<file path="src/rtl/fpu_mul_pipe.sv">
// fpu_mul_pipe: three-stage pipelined floating-point multiplier.
// S1 unpack/classify, S2 significand multiply, S3 normalise/round/pack.
// Subnormal inputs are treated as zero and tiny results flush to zero.
// One global advance signal moves every stage together; in_ready is the
// only combinational output.
module fpu_mul_pipe #(
    parameter int EXPONENT_WIDTH = 8,
    parameter int MANTISSA_WIDTH = 23,
    parameter int TAG_WIDTH      = 4,
    localparam int W             = EXPONENT_WIDTH + MANTISSA_WIDTH + 1
) (
    input  logic                 clk,
    input  logic                 rst,
    input  logic                 in_valid,
    output logic                 in_ready,
    input  logic [W-1:0]         operand_a,
    input  logic [W-1:0]         operand_b,
    input  logic                 round_mode,
    input  logic [TAG_WIDTH-1:0] in_tag,
    output logic                 out_valid,
    input  logic                 out_ready,
    output logic [W-1:0]         result,
    output logic [TAG_WIDTH-1:0] out_tag,
    output logic [3:0]           flags,
    output logic                 exception
);
    localparam int E  = EXPONENT_WIDTH;
    localparam int M  = MANTISSA_WIDTH;
    localparam int EW = E + 2;
    localparam int PW = 2 * M + 2;
    localparam logic signed [EW-1:0] BIAS     = EW'((1 << (E - 1)) - 1);
    localparam logic signed [EW-1:0] EXP_MAX  = EW'((1 << E) - 1);
    localparam logic signed [EW-1:0] EXP_ZERO = '0;
    localparam logic [W-1:0] QNAN = {1'b0, {E{1'b1}}, 1'b1, {(M-1){1'b0}}};

    logic       advance;
    logic [3:1] vld_pipe;

    assign advance   = !vld_pipe[3] || out_ready;
    assign in_ready  = advance;
    assign out_valid = vld_pipe[3];
    assign exception = |flags;

    // ---------------- S1: unpack / classify ----------------
    logic [E-1:0] ea, eb;
    logic [M-1:0] fa, fb;
    logic a_zero, b_zero, a_inf, b_inf, a_nan, b_nan, a_snan, b_snan, sign_in;
    logic              spec_in, inv_in;
    logic [W-1:0]      spec_res_in;
    logic signed [EW-1:0] exp_sum_in;

    assign ea      = operand_a[W-2:M];
    assign eb      = operand_b[W-2:M];
    assign fa      = operand_a[M-1:0];
    assign fb      = operand_b[M-1:0];
    assign a_zero  = (ea == '0);
    assign b_zero  = (eb == '0);
    assign a_inf   = (&ea) && (fa == '0);
    assign b_inf   = (&eb) && (fb == '0);
    assign a_nan   = (&ea) && (fa != '0);
    assign b_nan   = (&eb) && (fb != '0);
    assign a_snan  = a_nan && !fa[M-1];
    assign b_snan  = b_nan && !fb[M-1];
    assign sign_in = operand_a[W-1] ^ operand_b[W-1];
    assign exp_sum_in = $signed({2'b00, ea}) + $signed({2'b00, eb}) - BIAS;

    // Special-operand results bypass the arithmetic, NaN taking precedence
    always_comb begin
        spec_in     = 1'b0;
        inv_in      = 1'b0;
        spec_res_in = '0;
        if (a_nan || b_nan) begin
            spec_in     = 1'b1;
            spec_res_in = QNAN;
            inv_in      = a_snan || b_snan;
        end else if ((a_zero && b_inf) || (a_inf && b_zero)) begin
            spec_in     = 1'b1;
            spec_res_in = QNAN;
            inv_in      = 1'b1;
        end else if (a_inf || b_inf) begin
            spec_in     = 1'b1;
            spec_res_in = {sign_in, {E{1'b1}}, {M{1'b0}}};
        end else if (a_zero || b_zero) begin
            spec_in     = 1'b1;
            spec_res_in = {sign_in, {(W-1){1'b0}}};
        end
    end

    // Stage valid bits shift together on advance; bubbles shift too
    always_ff @(posedge clk) begin
        if (rst)
            vld_pipe <= '0;
        else if (advance)
            vld_pipe <= {vld_pipe[2:1], in_valid};
    end

    logic                 s1_sign, s1_spec, s1_inv, s1_rm;
    logic [W-1:0]         s1_spec_res;
    logic signed [EW-1:0] s1_exp;
    logic [M:0]           s1_ma, s1_mb;
    logic [TAG_WIDTH-1:0] s1_tag;

    // S1 payload registers
    always_ff @(posedge clk) begin
        if (advance) begin
            s1_sign     <= sign_in;
            s1_spec     <= spec_in;
            s1_inv      <= inv_in;
            s1_rm       <= round_mode;
            s1_spec_res <= spec_res_in;
            s1_exp      <= exp_sum_in;
            s1_ma       <= {1'b1, fa};
            s1_mb       <= {1'b1, fb};
            s1_tag      <= in_tag;
        end
    end

    // ---------------- S2: significand multiply ----------------
    logic                 s2_sign, s2_spec, s2_inv, s2_rm;
    logic [W-1:0]         s2_spec_res;
    logic signed [EW-1:0] s2_exp;
    logic [PW-1:0]        s2_prod;
    logic [TAG_WIDTH-1:0] s2_tag;

    // S2 payload registers, product of the two hidden-bit significands
    always_ff @(posedge clk) begin
        if (advance) begin
            s2_sign     <= s1_sign;
            s2_spec     <= s1_spec;
            s2_inv      <= s1_inv;
            s2_rm       <= s1_rm;
            s2_spec_res <= s1_spec_res;
            s2_exp      <= s1_exp;
            s2_prod     <= PW'(s1_ma) * PW'(s1_mb);
            s2_tag      <= s1_tag;
        end
    end

    // ---------------- S3: normalise / round / pack ----------------
    logic                 msb, guard, sticky, inc;
    logic [M-1:0]         frac;
    logic [M:0]           frac_r;
    logic signed [EW-1:0] exp_n, exp_r;
    logic [W-1:0]         res_nx;
    logic [3:0]           flg_nx;

    assign msb    = s2_prod[PW-1];
    assign frac   = msb ? s2_prod[2*M:M+1] : s2_prod[2*M-1:M];
    assign guard  = msb ? s2_prod[M] : s2_prod[M-1];
    assign sticky = msb ? |s2_prod[M-1:0] : |s2_prod[M-2:0];
    assign inc    = !s2_rm && guard && (sticky || frac[0]);
    assign frac_r = {1'b0, frac} + {{M{1'b0}}, inc};
    assign exp_n  = s2_exp + $signed({{(EW-1){1'b0}}, msb});
    // A rounding carry leaves frac_r[M-1:0] at zero, so only the exponent moves
    assign exp_r  = exp_n + $signed({{(EW-1){1'b0}}, frac_r[M]});

    // Pick special, overflow, flush-to-zero or normal packed result
    always_comb begin
        res_nx = {s2_sign, exp_r[E-1:0], frac_r[M-1:0]};
        flg_nx = {3'b000, guard || sticky};
        if (s2_spec) begin
            res_nx = s2_spec_res;
            flg_nx = {s2_inv, 3'b000};
        end else if (exp_r >= EXP_MAX) begin
            res_nx = s2_rm ? {s2_sign, {(E-1){1'b1}}, 1'b0, {M{1'b1}}}
                           : {s2_sign, {E{1'b1}}, {M{1'b0}}};
            flg_nx = 4'b0101;
        end else if (exp_r <= EXP_ZERO) begin
            res_nx = {s2_sign, {(W-1){1'b0}}};
            flg_nx = 4'b0011;
        end
    end

    // Output registers; held while the consumer stalls
    always_ff @(posedge clk) begin
        if (rst) begin
            result  <= '0;
            out_tag <= '0;
            flags   <= '0;
        end else if (advance) begin
            result  <= res_nx;
            out_tag <= s2_tag;
            flags   <= flg_nx;
        end
    end
endmodule

</file>
<file path="config.mk">
export PLATFORM = asap7
export DESIGN_NAME = fpu_mul_pipe
export DESIGN_NICKNAME = d
export VERILOG_FILES = /design/src/rtl/fpu_mul_pipe.sv
export SDC_FILE = /design/constraint.sdc
export NUM_CORES = 2
export LEC_CHECK = 0
export BUFFER_PORTS_ARGS = -buffer_cell BUFx3_ASAP7_75t_R
export CORE_ASPECT_RATIO = 0.8
export CORE_UTILIZATION = 57
export CORNER = TC
export DETAILED_ROUTE_END_ITERATION = 16
export PLACE_DENSITY = 0.77
export SLEW_MARGIN = 20
export SYNTH_ARGS = -nofsm -noshare
export SYNTH_HDL_FRONTEND = slang
export SYNTH_SLANG_ARGS = --single-unit
</file>
<file path="constraint.sdc">
# times in ps, capacitances in fF
create_clock -name clk -period 1270 [get_ports clk]
set_clock_uncertainty 20 [all_clocks]
set_input_delay 127 -clock clk [delete_from_list [all_inputs] [get_ports clk]]
set_output_delay 127 -clock clk [all_outputs]
set_load 3 [all_outputs]
</file>
-- Yosys cells after proc, flatten, opt, wreduce, memory -nomap -nowiden
Index checks and enable logic that the tools add are counted.
- register bits: 237
- input port bits: 73
- output and inout port bits: 43
- $add $sub $neg: 5
- multiply operators: 1
- $lt $le $gt $ge: 2
- muxes and demuxes: 15
- bitwise logic cells: 1
- reductions and logical operators: 35
- operator list (cell ; count):
    32-bit 2-to-1 mux ; 3
    31-bit 2-to-1 mux ; 2
    24-bit by 24-bit multiplier with 48-bit output ; 1
    23-bit zero test ; 2
    23-bit nonzero test ; 2
    23-bit by 1-bit adder with 24-bit output ; 1
    24-bit 2-to-1 mux ; 1
    23-bit 2-to-1 mux ; 1
    23-bit OR reduction ; 1
    22-bit OR reduction ; 1
    10-bit by 2-bit adder with 10-bit output ; 2
    8-bit zero test ; 2
    8-bit AND reduction ; 2
    10-bit by 9-bit greater-or-equal comparator with 1-bit output (second input constant) ; 1
    10-bit by 1-bit less-or-equal comparator with 1-bit output (second input constant) ; 1
    1-bit logical AND ; 10
    9-bit by 7-bit subtractor with 10-bit output (second input constant) ; 1
    8-bit by 8-bit adder with 9-bit output ; 1
    1-bit logical OR ; 8
    1-bit 2-to-1 mux ; 5
    1-bit zero test ; 4
    4-bit 2-to-1 mux ; 1
    4-bit OR reduction ; 1
    3-bit 2-to-1 mux ; 1
    4 further kinds ; 4

-- Longest topological paths before layout
- depth after elaboration: 10
- depth in mapped cells: 28
- gate-level depth less buffers: 25

-- Worst setup path before layout
No wires, ideal clock.
- path type: register to register
- start point: register s1_ma[22]
- end point: register s2_prod[40]
- setup time: 20.0 ps
- arrival time: 1014.6 ps
- data required time: 1230.0 ps
- slack: 215.4 ps
- cell stages (with the launch flop): 27
- path buffers: 4
- period minus slack after synthesis: 1054.6 ps
- cell sequence: DFFHQNx1 > BUFx2 > BUFx2 > BUFx2 > BUFx2 > NOR2x1 > FAx1 > FAx1 > INVx1 > FAx1 > FAx1 > INVx1 > FAx1 > INVx1 > FAx1 > INVx1 > FAx1 > XOR2x2 > NAND2x1 > OR2x2 > OR3x1 > OA211x2 > OA211x2 > OA21x2 > OA21x2 > XNOR2x2 > AO21x1
- cells in the longest elaborated chain, start to end: 1
- ends and longest elaborated chain (element ; RTL line ; text):
    from (decl) ; 100 ; logic [M:0] s1_ma, s1_mb;
    from (signal assigned) ; 112 ; s1_ma <= {1'b1, fa};
    24-bit by 24-bit multiplier with 48-bit output ; 134 ; s2_prod <= PW'(s1_ma) * PW'(s1_mb);
    to (signal assigned) ; 134 ;
    to (decl) ; 122 ; logic [PW-1:0] s2_prod;
No other way between the ends.
A chain may end at the register's enable or synchronous reset.

-- Worst setup path after layout
- start point: register s1_mb[8]
- end point: register s2_prod[41]
- cells in the longest elaborated chain, start to end: 1
- ends and longest elaborated chain (element ; RTL line ; text):
    from (decl) ; 100 ;
    from (signal assigned) ; 113 ; s1_mb <= {1'b1, fb};
    24-bit by 24-bit multiplier with 48-bit output ; 134 ;
No other way between the ends.

==> results.py <==
metrics = {
    "floorplanning": {
        "floorplan_die_width_um": 31.2,
        "die-height_um": 25.4,
        "ioPinCount": 116,
        "std_cell_rows": 86,
        "die_area_um2": 791,
        "initial_core_util": 0.574,
        "floorplan.core_area_um2": 677,
    },
    "setup_path": {
        "cpLargestDelayFamily": "adder cells",
        "cp-end-kind": "register",
        "critical_path.most_common_cell": "FAx1_ASAP7_75t_R",
        "worst-endpoint-required_ps": 1324,
        "worst-path-max-fanout": 20,
        "critical-path-slowest-cell": "DFFHQNx1_ASAP7_75t_R",
        "data_arrival_time_at_the_worst_slack_endpoint_ps": 1154,
        "criticalPathCategory": "register to register",
        "max_stage_delay_ps": 142,
        "worstSetupStartpointType": "register",
        "cp_num_buf_inv": 4,
        "timing.critical_path.cells": "NOR2x1 -> FAx1 -> INVx1 -> FAx1 -> FAx1 -> FAx1 -> INVx1 -> FAx1 -> INVx1 -> FAx1 -> INVx1 -> FAx1 -> XOR2x2 -> NAND2x1 -> OR4x1 -> OA22x2 -> OA211x2 -> AO21x1 -> OAI21x1 -> AO21x1 -> XNOR2x2 -> AO21x1",
    },
    "synthesis": {
        "post_synthesis_cells": 3477,
        "synth_top_cell_area_share": 0.251,
        "yosysUniqueCellTypes": 48,
        "synth-seq-area-share": 0.134,
        "area_contributors_post_synth": "FAx1_ASAP7_75t_R 25%, DFFHQNx1_ASAP7_75t_R 13%, NOR2x1_ASAP7_75t_R 13%",
        "asyncSetResetFlopFracSynth": 0,
        "synth_seq_cells": 179,
        "yosysTopAreaCell": "FAx1_ASAP7_75t_R",
        "most_used_flip_flop_cell_after_synthesis": "DFFHQNx1_ASAP7_75t_R",
        "synthesis.nets": 4027,
        "synth_common_cells": "845 x INVx1_ASAP7_75t_R, 581 x NOR2x1_ASAP7_75t_R, 477 x FAx1_ASAP7_75t_R",
        "ys_warn_count": 1,
        "synth_area_per_cell_um2": 0.112,
        "post-synth-top-count-cell": "INVx1_ASAP7_75t_R",
        "synth.cell_area_um2": 388,
    },
    "clock_network": {
        "insertion_delay_to_the_later_sink_of_the_worst_skew_pair_ps": 96,
        "clock_tree_from_tritoncts": "done",
        "clk_root_buffer_cell": "BUFx8_ASAP7_75t_R",
        "clockBufferDepth": 2,
        "clock_slew_at_reported_path_ffs_ps": 17,
        "cts_sinks": 179,
        "cts_hold_repair.buffers": 0,
        "cts_made_buffers": 17,
        "cts_repair_resize_count": 0,
        "cts.repair_timing.setup_buffer_count": 0,
        "cts-htree-levels": 4,
    },
    "cells_and_area": {
        "num-fill-cells": 3583,
        "final_net_count": 4024,
        "multiInputGateArea_um2": 284,
        "n_antenna_cell": 0,
        "flow.area_growth_from_synthesis_pct": 4.07,
        "seqCellArea_um2": 52.2,
        "final_layout_size_suffix_gt1_frac": 0.265,
    },
    "timing": {
        "rsz0062_at_grt": "no",
        "maxSlewViolCount": 0,
        "worst_slew_pin_slew_ps": 241,
        "hold_viol": 0,
        "final_period_minus_worst_setup_slack_ps": 1100,
        "ratio_of_final_minimum_period_to_clock_period": 0.866,
        "timing.slew.headroom": 0.246,
        "report.final.setup_viol": 0,
        "holdWs_ps": 28.4,
        "timing.fmax_mhz": 909,
        "setup_total_negative_slack_ps": 0,
    },
    "detailed_routing": {
        "vias_per_cell": 7.04,
        "antenna_violating_nets_post_route": 0,
        "route.m3.wl_mm": 3.85,
        "violation_count_after_the_first_detailed_route_iteration": 672,
        "detailroute.via_count": 26100,
        "post_drt_wl_per_cell_um": 2.10,
        "drt_pre_antenna_iters": 4,
        "detail_route.drc_violations": 0,
        "m4_wl_post_dr_mm": 1.06,
        "wl_m2_mm": 2.68,
        "routed_wl_mm": 7.79,
    },
    "run": {
        "max_cap_violations": 0,
    },
    "global_routing": {
        "grt_pass1_vias": 25100,
        "grt_pass1_wl_mm": 12.6,
        "grt.total_usage": 0.124,
        "total_congestion_overflow": 0,
        "grt_max_degree": 144,
    },
    "place": {
        "place.gp.congestion": 0.619,
        "detailedPlacementHpwl_mm": 6.57,
        "io_buffer_count": 115,
    },
    "min_path": {
        "hold_path.class": "register to register",
    },
    "run_status": {
        "outcome": "completed",
    },
}
## logic make-up after synthesis
kind of cell / share of synthesized area
buf+inv: 0.134
fa+ha+maj: 0.267
flops: 0.134
compound gates: 0.109
simple gates: 0.254
xor+xnor: 0.101
## metrics by stage
step | instance area [µm²] | utilization | setup slack, ps | instances
2_1_floorplan | 388 | - | 215 | 3477
3_3_place_gp | 395 | 0.583 | 210 | 3668
3_5_place_dp | 395 | 0.583 | 198 | 3668
4_1_cts | 404 | 0.596 | 188 | 3700
5_1_grt | 404 | 0.597 | 127 | 3703
6_report | 404 | 0.597 | 170 | 3703
## layout by cell type, fill, tap and decap left out, drive strengths merged, types with 7 or more instances in the layout
cell type,instances
OAI21,23
AND5,9
OAI22,25
AO21,151
XOR2,89
INV,853
OR4,30
NAND2,59
OA211,21
NOR2,581
OR2,131
OR5,9
NOR3,13
DFFHQN,179
OA22,7
FA,477
AND3,32
OA21,100
XNOR2,156
AOI21,41
AND4,11
MAJ,48
AND2,154
BUF,195
OR3,60
## area by class of cell
class                   count  area share
well taps                 216      0.0156
inverters                 846      0.0917
repair buffers            175      0.0396
clock inverters            12     0.00617
flip-flops and latches    179       0.129
clock buffers              20      0.0152
multi-input cells        2255       0.703
## metal layers
layer	GRT usage	up-vias	part of all wire
M5	0.0253	0	0.027
M6	0	0	0
M2	0.295	14900	0.34
M3	0.247	1817	0.49
M1	-	9223	-
M7	0	-	0
M4	0.0367	173	0.14
## sequential cells by signal, indices dropped and copies added (netlist names), 3 cells and up
register / flops
s1_tag: 4
s2_prod: 48
s2_exp: 10
s1_mb: 23
s2_tag: 4
s1_spec_res: 3
s2_spec_res: 3
out_tag: 4
s1_ma: 23
flags: 4
vld_pipe: 3
s1_exp: 10
result: 32
## worst paths after layout
kind | cells past startpoint | slack [ps] | startpoint | to
worst max-delay path | 22 | 170 | s1_mb[8] | s2_prod[41]
worst min-delay path | 1 | 28 | s1_spec_res[29] | s2_spec_res[30]
worst max register to register | 22 | 170 | s1_mb[8] | s2_prod[41]
worst min register to register | 1 | 28 | s1_spec_res[29] | s2_spec_res[30]
Power is left out: the tool's default activity adds up to more than one toggle a clock period on the data nets, which glitch-free logic cannot reach.
